`src/rtl/led_blink_pkg.sv`:
```
// ============================================================================
// Module      : led_blink_pkg
// Description : Shared mode encoding and index-width helper for the LED blinker.
// Revision    : 1.0
// ============================================================================
`default_nettype none

package led_blink_pkg;

    typedef enum logic [1:0] {
        LED_OFF   = 2'd0,
        LED_ON    = 2'd1,
        LED_BLINK = 2'd2,
        LED_BURST = 2'd3
    } led_mode_t;

    localparam int c_CH_IDX_MIN_W = 1;

    // A single channel still needs a one-bit index port.
    function automatic int ch_idx_w(input int num_ch);
        return ($clog2(num_ch) > c_CH_IDX_MIN_W) ? $clog2(num_ch) : c_CH_IDX_MIN_W;
    endfunction

endpackage

`default_nettype wire

```
`src/rtl/led_blink_chan.sv`:
```
// ============================================================================
// Module      : led_blink_chan
// Description : One LED channel: mode FSM, half-period counter, burst counter.
// Revision    : 1.0
// ============================================================================
`default_nettype none

module led_blink_chan
    import led_blink_pkg::*;
#(
    parameter int CNT_WIDTH   = 24,
    parameter int BURST_WIDTH = 8
) (
    input  logic                   i_Clk,
    input  logic                   i_Rst_L,
    input  logic                   i_Wr,
    input  logic [1:0]             i_Mode,
    input  logic [CNT_WIDTH-1:0]   i_Half_Period,
    input  logic [BURST_WIDTH-1:0] i_Burst,
    input  logic                   i_Sync,
    output logic                   o_LED,
    output logic                   o_Busy
);

    localparam logic [CNT_WIDTH-1:0]   c_CNT_ONE   = CNT_WIDTH'(1);
    localparam logic [BURST_WIDTH-1:0] c_BURST_ONE = BURST_WIDTH'(1);

    led_mode_t              mode_q, mode_d;
    logic [CNT_WIDTH-1:0]   cnt_q, cnt_d;
    logic [CNT_WIDTH-1:0]   half_q, half_d;
    logic [BURST_WIDTH-1:0] rem_q, rem_d;
    logic                   led_q, led_d;

    logic [CNT_WIDTH-1:0]   w_h_eff;
    logic                   w_terminal;
    logic                   w_running;

    always_comb begin
        w_h_eff    = (half_q == '0) ? c_CNT_ONE : half_q;
        w_terminal = (cnt_q == (w_h_eff - c_CNT_ONE));
        w_running  = (mode_q == LED_BLINK) || (mode_q == LED_BURST);
    end

    always_ff @(posedge i_Clk or negedge i_Rst_L) begin
        if (!i_Rst_L) begin
            mode_q <= LED_OFF;
            cnt_q  <= '0;
            half_q <= c_CNT_ONE;
            rem_q  <= '0;
            led_q  <= 1'b0;
        end else begin
            mode_q <= mode_d;
            cnt_q  <= cnt_d;
            half_q <= half_d;
            rem_q  <= rem_d;
            led_q  <= led_d;
        end
    end

    // Priority: config write, then sync, then free-running phase timing.
    always_comb begin
        mode_d = mode_q;
        cnt_d  = cnt_q;
        half_d = half_q;
        rem_d  = rem_q;
        led_d  = led_q;
        if (i_Wr) begin
            cnt_d  = '0;
            half_d = i_Half_Period;
            rem_d  = '0;
            case (led_mode_t'(i_Mode))
                LED_OFF: begin
                    mode_d = LED_OFF;
                    led_d  = 1'b0;
                end
                LED_ON: begin
                    mode_d = LED_ON;
                    led_d  = 1'b1;
                end
                LED_BLINK: begin
                    mode_d = LED_BLINK;
                    led_d  = 1'b1;
                end
                default: begin
                    if (i_Burst != '0) begin
                        mode_d = LED_BURST;
                        led_d  = 1'b1;
                        rem_d  = i_Burst;
                    end else begin
                        mode_d = LED_OFF;
                        led_d  = 1'b0;
                    end
                end
            endcase
        end else if (i_Sync && w_running) begin
            cnt_d = '0;
            led_d = 1'b1;
        end else if (w_running) begin
            if (w_terminal) begin
                cnt_d = '0;
                led_d = ~led_q;
                // A burst pulse completes on each falling toggle.
                if ((mode_q == LED_BURST) && led_q) begin
                    rem_d = rem_q - c_BURST_ONE;
                    if (rem_q == c_BURST_ONE) begin
                        mode_d = LED_OFF;
                        led_d  = 1'b0;
                    end
                end
            end else begin
                cnt_d = cnt_q + c_CNT_ONE;
            end
        end else begin
            cnt_d = '0;
        end
    end

    assign o_LED  = led_q;
    assign o_Busy = (mode_q == LED_BURST);

endmodule

`default_nettype wire

```
`src/rtl/led_blink_multi.sv`:
```
// ============================================================================
// Module      : led_blink_multi
// Description : NUM_CH-channel LED blinker with a shared config write port.
//               Define LED_BLINK_SYNC_EN to add the i_Sync phase-align input.
// Revision    : 1.0
// ============================================================================
`default_nettype none

module led_blink_multi
    import led_blink_pkg::*;
#(
    parameter int NUM_CH      = 4,
    parameter int CNT_WIDTH   = 24,
    parameter int BURST_WIDTH = 8
) (
    input  logic                          i_Clk,
    input  logic                          i_Rst_L,
    input  logic                          i_Cfg_Wr,
    input  logic [ch_idx_w(NUM_CH)-1:0]   i_Cfg_Ch,
    input  logic [1:0]                    i_Cfg_Mode,
    input  logic [CNT_WIDTH-1:0]          i_Cfg_Half_Period,
    input  logic [BURST_WIDTH-1:0]        i_Cfg_Burst,
`ifdef LED_BLINK_SYNC_EN
    input  logic                          i_Sync,
`endif
    output logic [NUM_CH-1:0]             o_LED,
    output logic [NUM_CH-1:0]             o_Busy
);

    localparam int CH_W = ch_idx_w(NUM_CH);

    logic w_sync;

`ifdef LED_BLINK_SYNC_EN
    assign w_sync = i_Sync;
`else
    assign w_sync = 1'b0;
`endif

    // Indices at or above NUM_CH match no instance, so such writes are dropped.
    for (genvar n = 0; n < NUM_CH; n++) begin : g_chan
        logic w_wr;
        assign w_wr = i_Cfg_Wr && (i_Cfg_Ch == CH_W'(n));

        led_blink_chan #(
            .CNT_WIDTH   (CNT_WIDTH),
            .BURST_WIDTH (BURST_WIDTH)
        ) u_chan (
            .i_Clk         (i_Clk),
            .i_Rst_L       (i_Rst_L),
            .i_Wr          (w_wr),
            .i_Mode        (i_Cfg_Mode),
            .i_Half_Period (i_Cfg_Half_Period),
            .i_Burst       (i_Cfg_Burst),
            .i_Sync        (w_sync),
            .o_LED         (o_LED[n]),
            .o_Busy        (o_Busy[n])
        );
    end

endmodule

`default_nettype wire

```
`config.mk`:
```
export PLATFORM = asap7
export DESIGN_NAME = led_blink_multi
export DESIGN_NICKNAME = d
export VERILOG_FILES = /design/src/rtl/led_blink_pkg.sv /design/src/rtl/led_blink_chan.sv /design/src/rtl/led_blink_multi.sv
export SDC_FILE = /design/constraint.sdc
export NUM_CORES = 1
export LEC_CHECK = 0
export ABC_AREA = 1
export BUFFER_PORTS_ARGS = -buffer_cell BUFx4_ASAP7_75t_R
export CAP_MARGIN = 20
export CORE_MARGIN = 0.75
export CORE_UTILIZATION = 35
export CORNER = TC
export DETAILED_ROUTE_END_ITERATION = 8
export PLACE_DENSITY_LB_ADDON = 0.12
export SLEW_MARGIN = 20
export SYNTH_ARGS = -nofsm -noshare
export SYNTH_HDL_FRONTEND = slang
export SYNTH_SLANG_ARGS = --single-unit
export TNS_END_PERCENT = 1
```
`constraint.sdc`:
```
# times in ps, capacitances in fF
create_clock -name i_Clk -period 486 [get_ports i_Clk]
set_clock_uncertainty 5 [all_clocks]
set_input_delay 72.9 -clock i_Clk [delete_from_list [all_inputs] [get_ports i_Clk]]
set_output_delay 72.9 -clock i_Clk [all_outputs]
set_load 0.5 [all_outputs]
```
==> results of run 1 <==
## what timing repair did
item                                   in CTS  in global routing
setup buffers                               0                  4
setup endpoints to repair                   0                 67
endpoints found under the hold margin      46                  0
resized for setup                           0                  5
hold buffers                                1                  0
## cell usage after synthesis, drive strengths merged, types with 2 or more instances
master and number:
AOI21 72, OR4 11, INV 227, BUF 71
AOI22 5, XNOR2 45, AOI211 3, OAI21 89
AND2 60, AO21 152, AND5 7, OR3 20
DFFASRHQN 236, NOR2 321, NAND2 218, OA21 22
NAND3 57, XOR2 149, NOR3 34, OA22 2
AND3 83, OR2 5, AND4 33
## state kept, by name, summed over array words and instances (netlist names)
| name | count |
|---|---|
| g_chan.u_chan.half_q | 96 |
| g_chan.u_chan.o_LED | 4 |
| g_chan.u_chan.rem_q | 32 |
| g_chan.u_chan.mode_q | 8 |
| g_chan.u_chan.cnt_q | 96 |
## report_power, final
part	total [W]	switching, W	internal, W
Clock	0.000481	0.000228	0.000253
Combinational	0.00103	0.000536	0.000497
Sequential	0.000648	0.0000890	0.000559
## metrics by stage
step                util (%)  cell area [um^2]  std cells  TNS (ps)
floorplan                  -             270.0       2159         0
detailed placement     39.71             291.8       2563         0
CTS                    40.59             298.3       2594         0
global route           40.67             298.9       2598    -77.72
global placement       39.71             291.8       2563         0
finish                 40.67             298.9       2598         0
## area by class of cell
class / instances / area, um^2 / share of cell area [%]
inverter: 227 / 10.07 / 3.371
clock buffer: 22 / 5.715 / 1.912
multi-input combinational: 1389 / 153.6 / 51.40
tap: 251 / 7.319 / 2.449
clock inverter: 8 / 0.7290 / 0.2439
sequential: 236 / 89.46 / 29.93
timing repair buffer: 229 / 21.64 / 7.239
tie: 236 / 10.32 / 3.454
## cells by family after synthesis
| logic type | count (synthesis) | share of synthesized area [%] |
|---|---|---|
| xor+xnor | 194 | 12.00 |
| compound gates | 345 | 13.81 |
| buf+inv | 298 | 6.411 |
| simple gates | 850 | 33.31 |
| other cells | 1 | 0.01684 |
| flops | 236 | 34.45 |
## routing by layer
metal / global-route usage, % / vias up / wire length, um
M1: - / 6720 / -
M2: 20.98 / 10070 / 2467
M3: 17.51 / 597 / 2878
M4: 0.8609 / 65 / 274
M5: 1.208 / 0 / 114
M6: 0 / 0 / 0
M7: 0 / - / 0
## worst paths after layout
check	from	end	slack, ps
min reg2reg	g_chan[3].u_chan.o_LED	g_chan[3].u_chan.o_LED	51
min in group i_Clk	i_Cfg_Half_Period[21]	g_chan[2].u_chan.half_q[21]	10
min	i_Rst_L	g_chan[2].u_chan.cnt_q[19]	3
max reg2reg	g_chan[3].u_chan.half_q[18]	g_chan[3].u_chan.cnt_q[8]	10
max in group asynchronous	i_Rst_L	g_chan[3].u_chan.cnt_q[6]	326
max	g_chan[3].u_chan.half_q[18]	g_chan[3].u_chan.cnt_q[8]	10
## placed cells by master, fill, tap and decap left out, types with 7 or more instances in the layout
master / count
NAND3x1: 55
NOR2x2: 29
AO21x1: 151
AND4x1: 28
NAND2x1: 201
OA21x2: 22
INVx1: 223
AND5x1: 7
OR4x1: 11
BUFx16f: 14
AOI21x1: 72
OAI21x1: 89
NOR2x1: 292
NOR3x1: 30
BUFx4: 45
OR3x1: 20
AND3x4: 9
NAND2x2: 17
DFFASRHQNx1: 236
BUFx3: 167
BUFx6f: 14
AND3x1: 74
AND2x2: 58
XNOR2x2: 44
TIEHIx1: 236
XOR2x2: 147
## critical path, cell delays in order (launching register included)
cell	delay [ps]
DFFASRHQNx1	64
NAND2x1	25
NOR2x1	19
NAND2x1	26
NOR2x2	24
AOI21x1	18
BUFx6f	27
NAND3x1	23
XOR2x2	35
AND2x4	19
NAND2x2	15
NOR3x1	18
NAND3x1	23
INVx1	12
OR3x1	37
BUFx10	37
NOR2x2	12
==> summary.txt, run 1 <==
Cells and area
  • Synth-to-layout area growth: 15.09%
  • Share of cells above drive strength 1: around a quarter
  • Diodes inserted: 0
  • Net count, final: 2375
  • Filler Cells Inserted: 3761

Timing
  • Crit path time final: 475.7 ps
  • Hold Slack: 3.322 ps
  • Rel. slew slack: between 20% and 30%
  • RSZ-0062 raised after global routing: true
  • Setup slack after layout: around 10 ps
  • Fmax: between 2000 and 2500 MHz
  • Final setup fails: 0
  • Max-slew violation count: 0
  • Slew @ Worst Pin: ~230 ps
  • Period utilization: between 90% and 100%
  • Final Hold Vio Count: 0

Synth
  • Area contributors post-synth: DFFASRHQNx1 (34%), NOR2x1 (9.9%), XOR2x2 (9.1%), NAND2x1 (6.8%), AO21x1 (5.1%)
  • Ys async rst share: between 90% and 100%
  • Cells after Synth: slightly below 2000
  • Top_reg_cell synth: DFFASRHQNx1
  • Avg Inst Size Synth: 0.1350 um^2
  • Synth area leader: DFFASRHQNx1
  • Synth top area share: 34.45%
  • Synth unique cells: 40
  • Register bit count reported by yosys: 236
  • Post-Syn Area: 259.7 um^2
  • Seq/Total Area, Yosys: about a third
  • Synth Warn #: 1

Detailed routing
  • Avg Vias per Cell: 6.717
  • Final ANT Viol Nets: 0
  • Remaining routing DRC violations: 0
  • Total wire length: approximately 5.7 mm
  • 1st-pass router iterations: 3
  • Vias: 17450
  • Initial DRC Count: 278
  • Wire per inst: 2.207 um

Clock network
  • CTS clock-pin slew for the worst setup and hold paths: 16 ps
  • H-Tree Depth: 1
  • Clock sink count: 236
  • TritonCTS clock tree: done
  • Clock buffer count from CTS: 17
  • Worst-skew pair later-pin latency: 90 ps
  • Clk buf depth: 3
  • Root Buffer: BUFx8

Hold path
  • Worst hold path class: primary input to asynchronous set/reset pin

Global routing
  • Largest net degree at the start of global routing: 87
  • Vias in the first global route: around 16000
  • Gr ovfl total: 0
  • Gr usage total: approximately 8.4%
  • First-pass GRT wire length: 8.791 mm

Floorplan
  • Chip Width: 28.74 um
  • Core Area: 734.8 um^2
  • FP Rows: 100
  • Top Ports: 47
  • Die Area: 825.9 um^2
  • Initial Util: about 35%
  • Die height: approximately 29 um

Setup path
  • CP max FO: 14
  • CP startpoint kind: register
  • Worst r2r path cells: 16
  • Crit path kind: register to register
  • Critical Path End Type: register
  • CP arrival: 536 ps
  • Worst EP required: 546 ps

Pwr
  • Pwr/cell area: 7231 mW/mm^2
  • Worst vdd rail ir drop: 4.786 mV
  • Tot Pwr: 0.002161 W
  • Leakage power: 207.4 nW

Placement
  • Number of buffers added on ports: 46
  • DP Worst Slack: 8.954 ps
  • Final HPWL DP: 4.478 mm
  • GPL Wtd Cong: between 0.5 and 0.6

Status
  • Status: complete, no violations

Run
  • Max cap viols: 0
Power figures use the tool's default switching activity.
==> run 2: changes to the inputs <==
Settings changed: MAX_ROUTING_LAYER set to M5.
Clock period 486 ps to 480 ps, I/O delays scaled along.
==> run 2 against run 1 <==
Against the previous run:
- maximum frequency about the same
- utilization up 0.32 points
- final cell count up 0.62%
- die area unchanged
- sequential share of layout area down 0.24 points
- global-route usage up 2.6 points
- combinational power about the same
- clock power up 1%
- total power up 1.6%
- critical path type unchanged
- largest cell class unchanged
==> summary.txt, run 2 (synthesis results as in run 1) <==
Status
  • Status: complete, no violations

Detailed routing
  • Remaining routing DRC violations: 0
  • M2 wire length: 2.528 mm
  • WL M4: 245 um
  • Vias: 17300
  • 1st-pass router iterations: 4
  • Wire per inst: between 2 and 2.5 um
  • DR WL M3: 2.920 mm
  • Final ANT Viol Nets: 0
  • Initial DRC Count: 358
  • Total wire length: ~5.8 mm
  • Avg Vias per Cell: approximately 6.6

Setup path
  • Setup crit start: g_chan[3].u_chan.half_q[1]
  • CP arrival: 538 ps
  • Critical register-to-register path startpoint: g_chan[3].u_chan.half_q[1]
  • Worst EP required: 542 ps
  • CP max FO: 5
  • CP startpoint kind: register
  • Crit path kind: register to register
  • Critical Path End Type: register

Placement
  • DP Worst Slack: around 4.5 ps
  • GPL Wtd Cong: about 0.62
  • DP Area: a little under 300 um^2
  • Number of buffers added on ports: 46
  • Final HPWL DP: ~4.5 mm

Timing
  • Crit path time final: 475.5 ps
  • Final setup fails: 0
  • Final Hold Vio Count: 0
  • Period utilization: 99.05%
  • Setup slack after layout: about 4.5 ps
  • RSZ-0062 raised after global routing: true
  • Slew @ Worst Pin: between 200 and 250 ps
  • Rel. slew slack: slightly below 30%
  • Max-slew violation count: 0
  • Hold Slack: between 10 and 15 ps
  • Fmax: 2103 MHz

Global routing
  • Gr ovfl total: 0
  • Largest net degree at the start of global routing: 80
  • M4 Use GR: 0.9028%
  • Most used routing layer: M2
  • M3 Usage GRT: between 15 and 20%
  • First-pass GRT wire length: about 8.9 mm
  • M2 Usage GRT: 21.29%
  • Gr usage total: between 10% and 20%
  • Vias in the first global route: 15920

Cells and area
  • Most frequent cells in the layout: NOR2x1 (292), DFFASRHQNx1 (236), TIEHIx1 (236), INVx1 (222), NAND2x1 (201)
  • Largest registers: g_chan.u_chan.cnt_q: 96 flops, g_chan.u_chan.half_q: 96 flops, g_chan.u_chan.rem_q: 32 flops
  • Diodes inserted: 0
  • Most common library cell in the layout ignoring fill and taps: NOR2x1
  • Net count, final: 2392
  • Synth-to-layout area growth: 16.00%
  • Fin area: between 300 and 400 um^2
  • Share of cells above drive strength 1: about a quarter
  • End-of-flow core utilization: 41.00%

Floorplan
  • Top Ports: 47
  • Die Area: 825.9 um^2
  • Core Area: roughly 730 um^2
  • FP Rows: 100
  • Die height: 28.74 um
  • Chip Width: 28.74 um
  • Initial Util: around 35%

Pwr
  • Worst vdd rail ir drop: 4.580 mV
  • Pwr/cell area: 7292 mW/mm^2
  • Leakage power: 211.9 nW

Clock network
  • Clk buf depth: 3
  • CTS clock-pin slew for the worst setup and hold paths: 20 ps
  • Clock sink count: around 240
  • Clock buffer count from CTS: 17
  • Worst-skew pair later-pin latency: 87 ps
  • TritonCTS clock tree: done
  • H-Tree Depth: 1
  • Root Buffer: BUFx8

Run
  • Max cap viols: 0

Hold path
  • Worst hold path class: primary input to asynchronous set/reset pin
## run 2: path summary, 6_finish.rpt
| check | to | slack (ps) | cells past startpoint |
|---|---|---|---|
| worst max-delay path | g_chan[3].u_chan.cnt_q[20] | 5 | 16 |
| min in group i_Clk | g_chan[2].u_chan.half_q[15] | 12 | 2 |
| worst max register to register | g_chan[3].u_chan.cnt_q[20] | 5 | 16 |
| worst min register to register | g_chan[3].u_chan.o_LED | 51 | 1 |
| max in group asynchronous | g_chan[0].u_chan.rem_q[3] | 293 | 5 |
| worst min-delay path | g_chan[2].u_chan.cnt_q[14] | 11 | 3 |
## run 2: cell type report
cell class                 count  area, um^2
tie                          236       10.32
clock buffer                  20       5.570
fill                        3775       433.6
multi-input combinational   1389       153.7
timing repair buffer         246       23.71
sequential                   236       89.46
tap                          251       7.319
clock inverter                 9       1.064
inverter                     227       10.09
## run 2: what timing repair did
action                                  CTS  global route
setup buffers                             0             5
hold buffers                              2             1
endpoints found under the setup margin    0            86
endpoints found under the hold margin    32            26
resized for setup                         0            13
## run 2: critical path, stage by stage (launching register included)
cell and delay [ps]:
DFFASRHQNx1 65, NAND2x1 29, NOR2x1 16, NAND2x1 24, INVx1 15, NAND2x1 21, NAND3x1 33, NOR3x2 31
AO21x1 28, AOI21x1 12, NAND2x1 17, NOR2x1 18, NAND3x1 31, INVx1 12, OR3x2 49, BUFx4f 34
NOR2x2 11
## run 2: per-stage QoR
stage | TNS [ps] | cells | total power, W
4_1_cts | 0 | 2605 | 0.002207
6_report | 0 | 2614 | 0.002197
2_1_floorplan | -97.16 | 2159 | 0.001515
3_3_place_gp | 0 | 2574 | 0.001709
5_1_grt | -568.3 | 2614 | 0.002286
3_5_place_dp | 0 | 2574 | 0.001714
## run 2: power by group
group	internal, W	total [W]	leakage [nW]	switching, W
Combinational	0.000507	0.00105	164	0.000544
Clock	0.000254	0.000488	9.68	0.000234
Sequential	0.000565	0.000657	37.8	0.0000915
## run 2: routing by layer
metal,part of all wire (%),vias to the layer above
M5,1.4,0
M3,51,484
M7,0,-
M1,-,6755
M2,44,10010
M4,4.2,56
M6,0,0
==> run 3: changes to the inputs <==
Settings changed: SETUP_SLACK_MARGIN set to 15.0.
==> run 3 against run 2 <==
Against the previous run:
- via count rose by 0.57%
- combinational power barely moved
- global-route usage barely moved
- final cell count rose by 0.54%
- total power rose by 0.58%
- first-iteration DRC count rose by 1.1%
- clock power barely moved
- sequential power barely moved
- register-to-register slack improved by 7 ps
- worst setup slack improved by 7.3 ps
- die area did not move
- critical path type unchanged
- critical endpoint is now g_chan[3].u_chan.cnt_q[1]
- largest power group unchanged
==> summary.txt, run 3 (synthesis results as in run 1) <==
Clock network
  • H-Tree Depth: 1
  • Clock sink count: 236
  • CTS clock-pin slew for the worst setup and hold paths: between 20 and 25 ps
  • Clock buffer count from CTS: 17
  • Root Buffer: BUFx8
  • Worst-skew pair later-pin latency: 87 ps
  • TritonCTS clock tree: done
  • Clk buf depth: 3

Timing
  • Rel. slew slack: 29.47%
  • RSZ-0062 raised after global routing: true
  • Hold Slack: 10.53 ps
  • Final Hold Vio Count: 0
  • Max-slew violation count: 0
  • Slew @ Worst Pin: 225.7 ps
  • Period utilization: between 90% and 100%
  • Final setup fails: 0
  • Crit path time final: 468.1 ps
  • Fmax: 2136 MHz

Global routing
  • Vias in the first global route: 15970
  • Gr usage total: between 10% and 20%
  • Gr ovfl total: 0
  • First-pass GRT wire length: just under 9 mm
  • Largest net degree at the start of global routing: 80

Cells and area
  • Largest registers: g_chan.u_chan.cnt_q: 96 flops, g_chan.u_chan.half_q: 96 flops, g_chan.u_chan.rem_q: 32 flops
  • Most frequent cells in the layout: NOR2x1 (289), DFFASRHQNx1 (236), TIEHIx1 (236), INVx1 (219), NAND2x1 (192)
  • Fin area: ~300 um^2
  • Most common library cell in the layout ignoring fill and taps: NOR2x1
  • Synth-to-layout area growth: 17.10%
  • Diodes inserted: 0
  • Net count, final: 2406
  • End-of-flow core utilization: ~41%
  • Share of cells above drive strength 1: 27.81%

Setup path
  • Worst EP required: 541 ps
  • Critical register-to-register path startpoint: g_chan[3].u_chan.half_q[17]
  • Worst r2r path cells: 16
  • CP startpoint kind: register
  • Critical Path End Type: register
  • Reg2Reg Setup Slack: 12 ps
  • CP max stage delay: 71 ps
  • CP max FO: 5
  • Setup crit start: g_chan[3].u_chan.half_q[17]
  • Reg-to-reg endpoint: g_chan[3].u_chan.cnt_q[1]
  • CP arrival: 529 ps
  • Crit path kind: register to register
  • Crit-path slowest cell: DFFASRHQNx1
  • Critical-path cell list: NAND2x2 > NOR2x1 > NAND2x1 > NOR2x2 > AOI21x1 > BUFx6f > NAND3x1 > XOR2x2 > AND2x4 > NAND2x2 > NOR3x1 > NAND3x1 > INVx1 > OR3x2 > BUFx6f > NOR2x1
  • CP endpoint: g_chan[3].u_chan.cnt_q[1]

Detailed routing
  • Initial DRC Count: 362
  • WL M4: 245 um
  • Avg Vias per Cell: 6.622
  • M2 wire length: 2.545 mm
  • Vias: 17400
  • DR WL M3: 2.940 mm
  • Total wire length: 5.809 mm
  • Remaining routing DRC violations: 0
  • 1st-pass router iterations: 4
  • Final ANT Viol Nets: 0
  • Wire per inst: ~2.2 um

Floorplan
  • Core Area: around 730 um^2
  • Die Area: 825.9 um^2
  • Initial Util: between 30% and 40%
  • Top Ports: 47
  • Chip Width: 28.74 um
  • Die height: 28.74 um
  • FP Rows: 100

Pwr
  • Leakage power: 216.7 nW
  • Worst vdd rail ir drop: 4.572 mV
  • Tot Pwr: 0.002209 W
  • Pwr/cell area: about 7300 mW/mm^2

Placement
  • GPL Wtd Cong: slightly above 0.6
  • DP Area: a little under 300 um^2
  • Final HPWL DP: 4.493 mm
  • Number of buffers added on ports: 46

Run
  • Max cap viols: 0

Status
  • Status: complete, no violations

Hold path
  • Worst hold path class: primary input to asynchronous set/reset pin
## run 3: final cells by class
| cell class | count | area, um^2 |
|---|---|---|
| Clock buffer | 20 | 5.570 |
| Fill cell | 3797 | 430.7 |
| Tap cell | 251 | 7.319 |
| Multi-Input combinational cell | 1389 | 154.8 |
| Clock inverter | 9 | 1.064 |
| Sequential cell | 236 | 89.46 |
| Inverter | 227 | 10.15 |
| Tie cell | 236 | 10.32 |
| Timing Repair Buffer | 260 | 25.38 |
## run 3: worst max-delay path: cells and delay by family, from the launching register on
family	cells	cell delay, ps
AO/OA/AOI/OAI	1	21
XOR/XNOR	1	35
flip-flops	1	71
buffers and inverters	3	68
AND/OR/NAND/NOR	11	242
## run 3: worst min path at each step
stage / slack, ps / endpoint / cells after the start
global placement: 51 / g_chan[3].u_chan.o_LED / 1
CTS: 0.4 / g_chan[2].u_chan.cnt_q[22] / 2
detailed placement: 52 / g_chan[3].u_chan.o_LED / 1
finish: 11 / g_chan[2].u_chan.cnt_q[10] / 3
floorplan: 40 / g_chan[0].u_chan.half_q[0] / 0
global route: 6 / g_chan[2].u_chan.cnt_q[14] / 3
## run 3: stage by stage
stage / instances / TNS, ps / setup WS, ps
2_1_floorplan: 2159 / -97.16 / -4.858
6_report: 2628 / 0 / 11.87
5_1_grt: 2628 / -52.29 / -4.602
3_3_place_gp: 2574 / 0 / 8.191
4_1_cts: 2612 / 0 / 7.196
3_5_place_dp: 2574 / 0 / 4.469
## run 3: metal layers
metal  global-route usage, %  vias to the layer above  part of all wire, %
M7                         -                        -                    0
M1                         -                     6779                    -
M5                    0.9274                        0                  1.3
M3                     17.77                      490                   51
M2                     21.34                    10080                   44
M6                         -                        0                    0
M4                    0.9028                       56                  4.2
## run 3: power by group
| group | leakage, nW | total [W] | switching (W) | internal, W |
|---|---|---|---|---|
| registers | 37.8 | 0.000657 | 0.0000916 | 0.000565 |
| clock network | 9.68 | 0.000488 | 0.000233 | 0.000254 |
| logic | 169 | 0.00106 | 0.000551 | 0.000513 |
| total | 217 | 0.00221 | 0.000876 | 0.00133 |
## run 3: timing repair
item / CTS / global route
resized for setup: 12 / 27
endpoints found under the hold margin: 32 / 26
endpoints found under the setup margin: 68 / 113
cloned: 2 / 1
hold buffers: 2 / 1
pin swaps: 11 / 92
setup buffers: 5 / 13
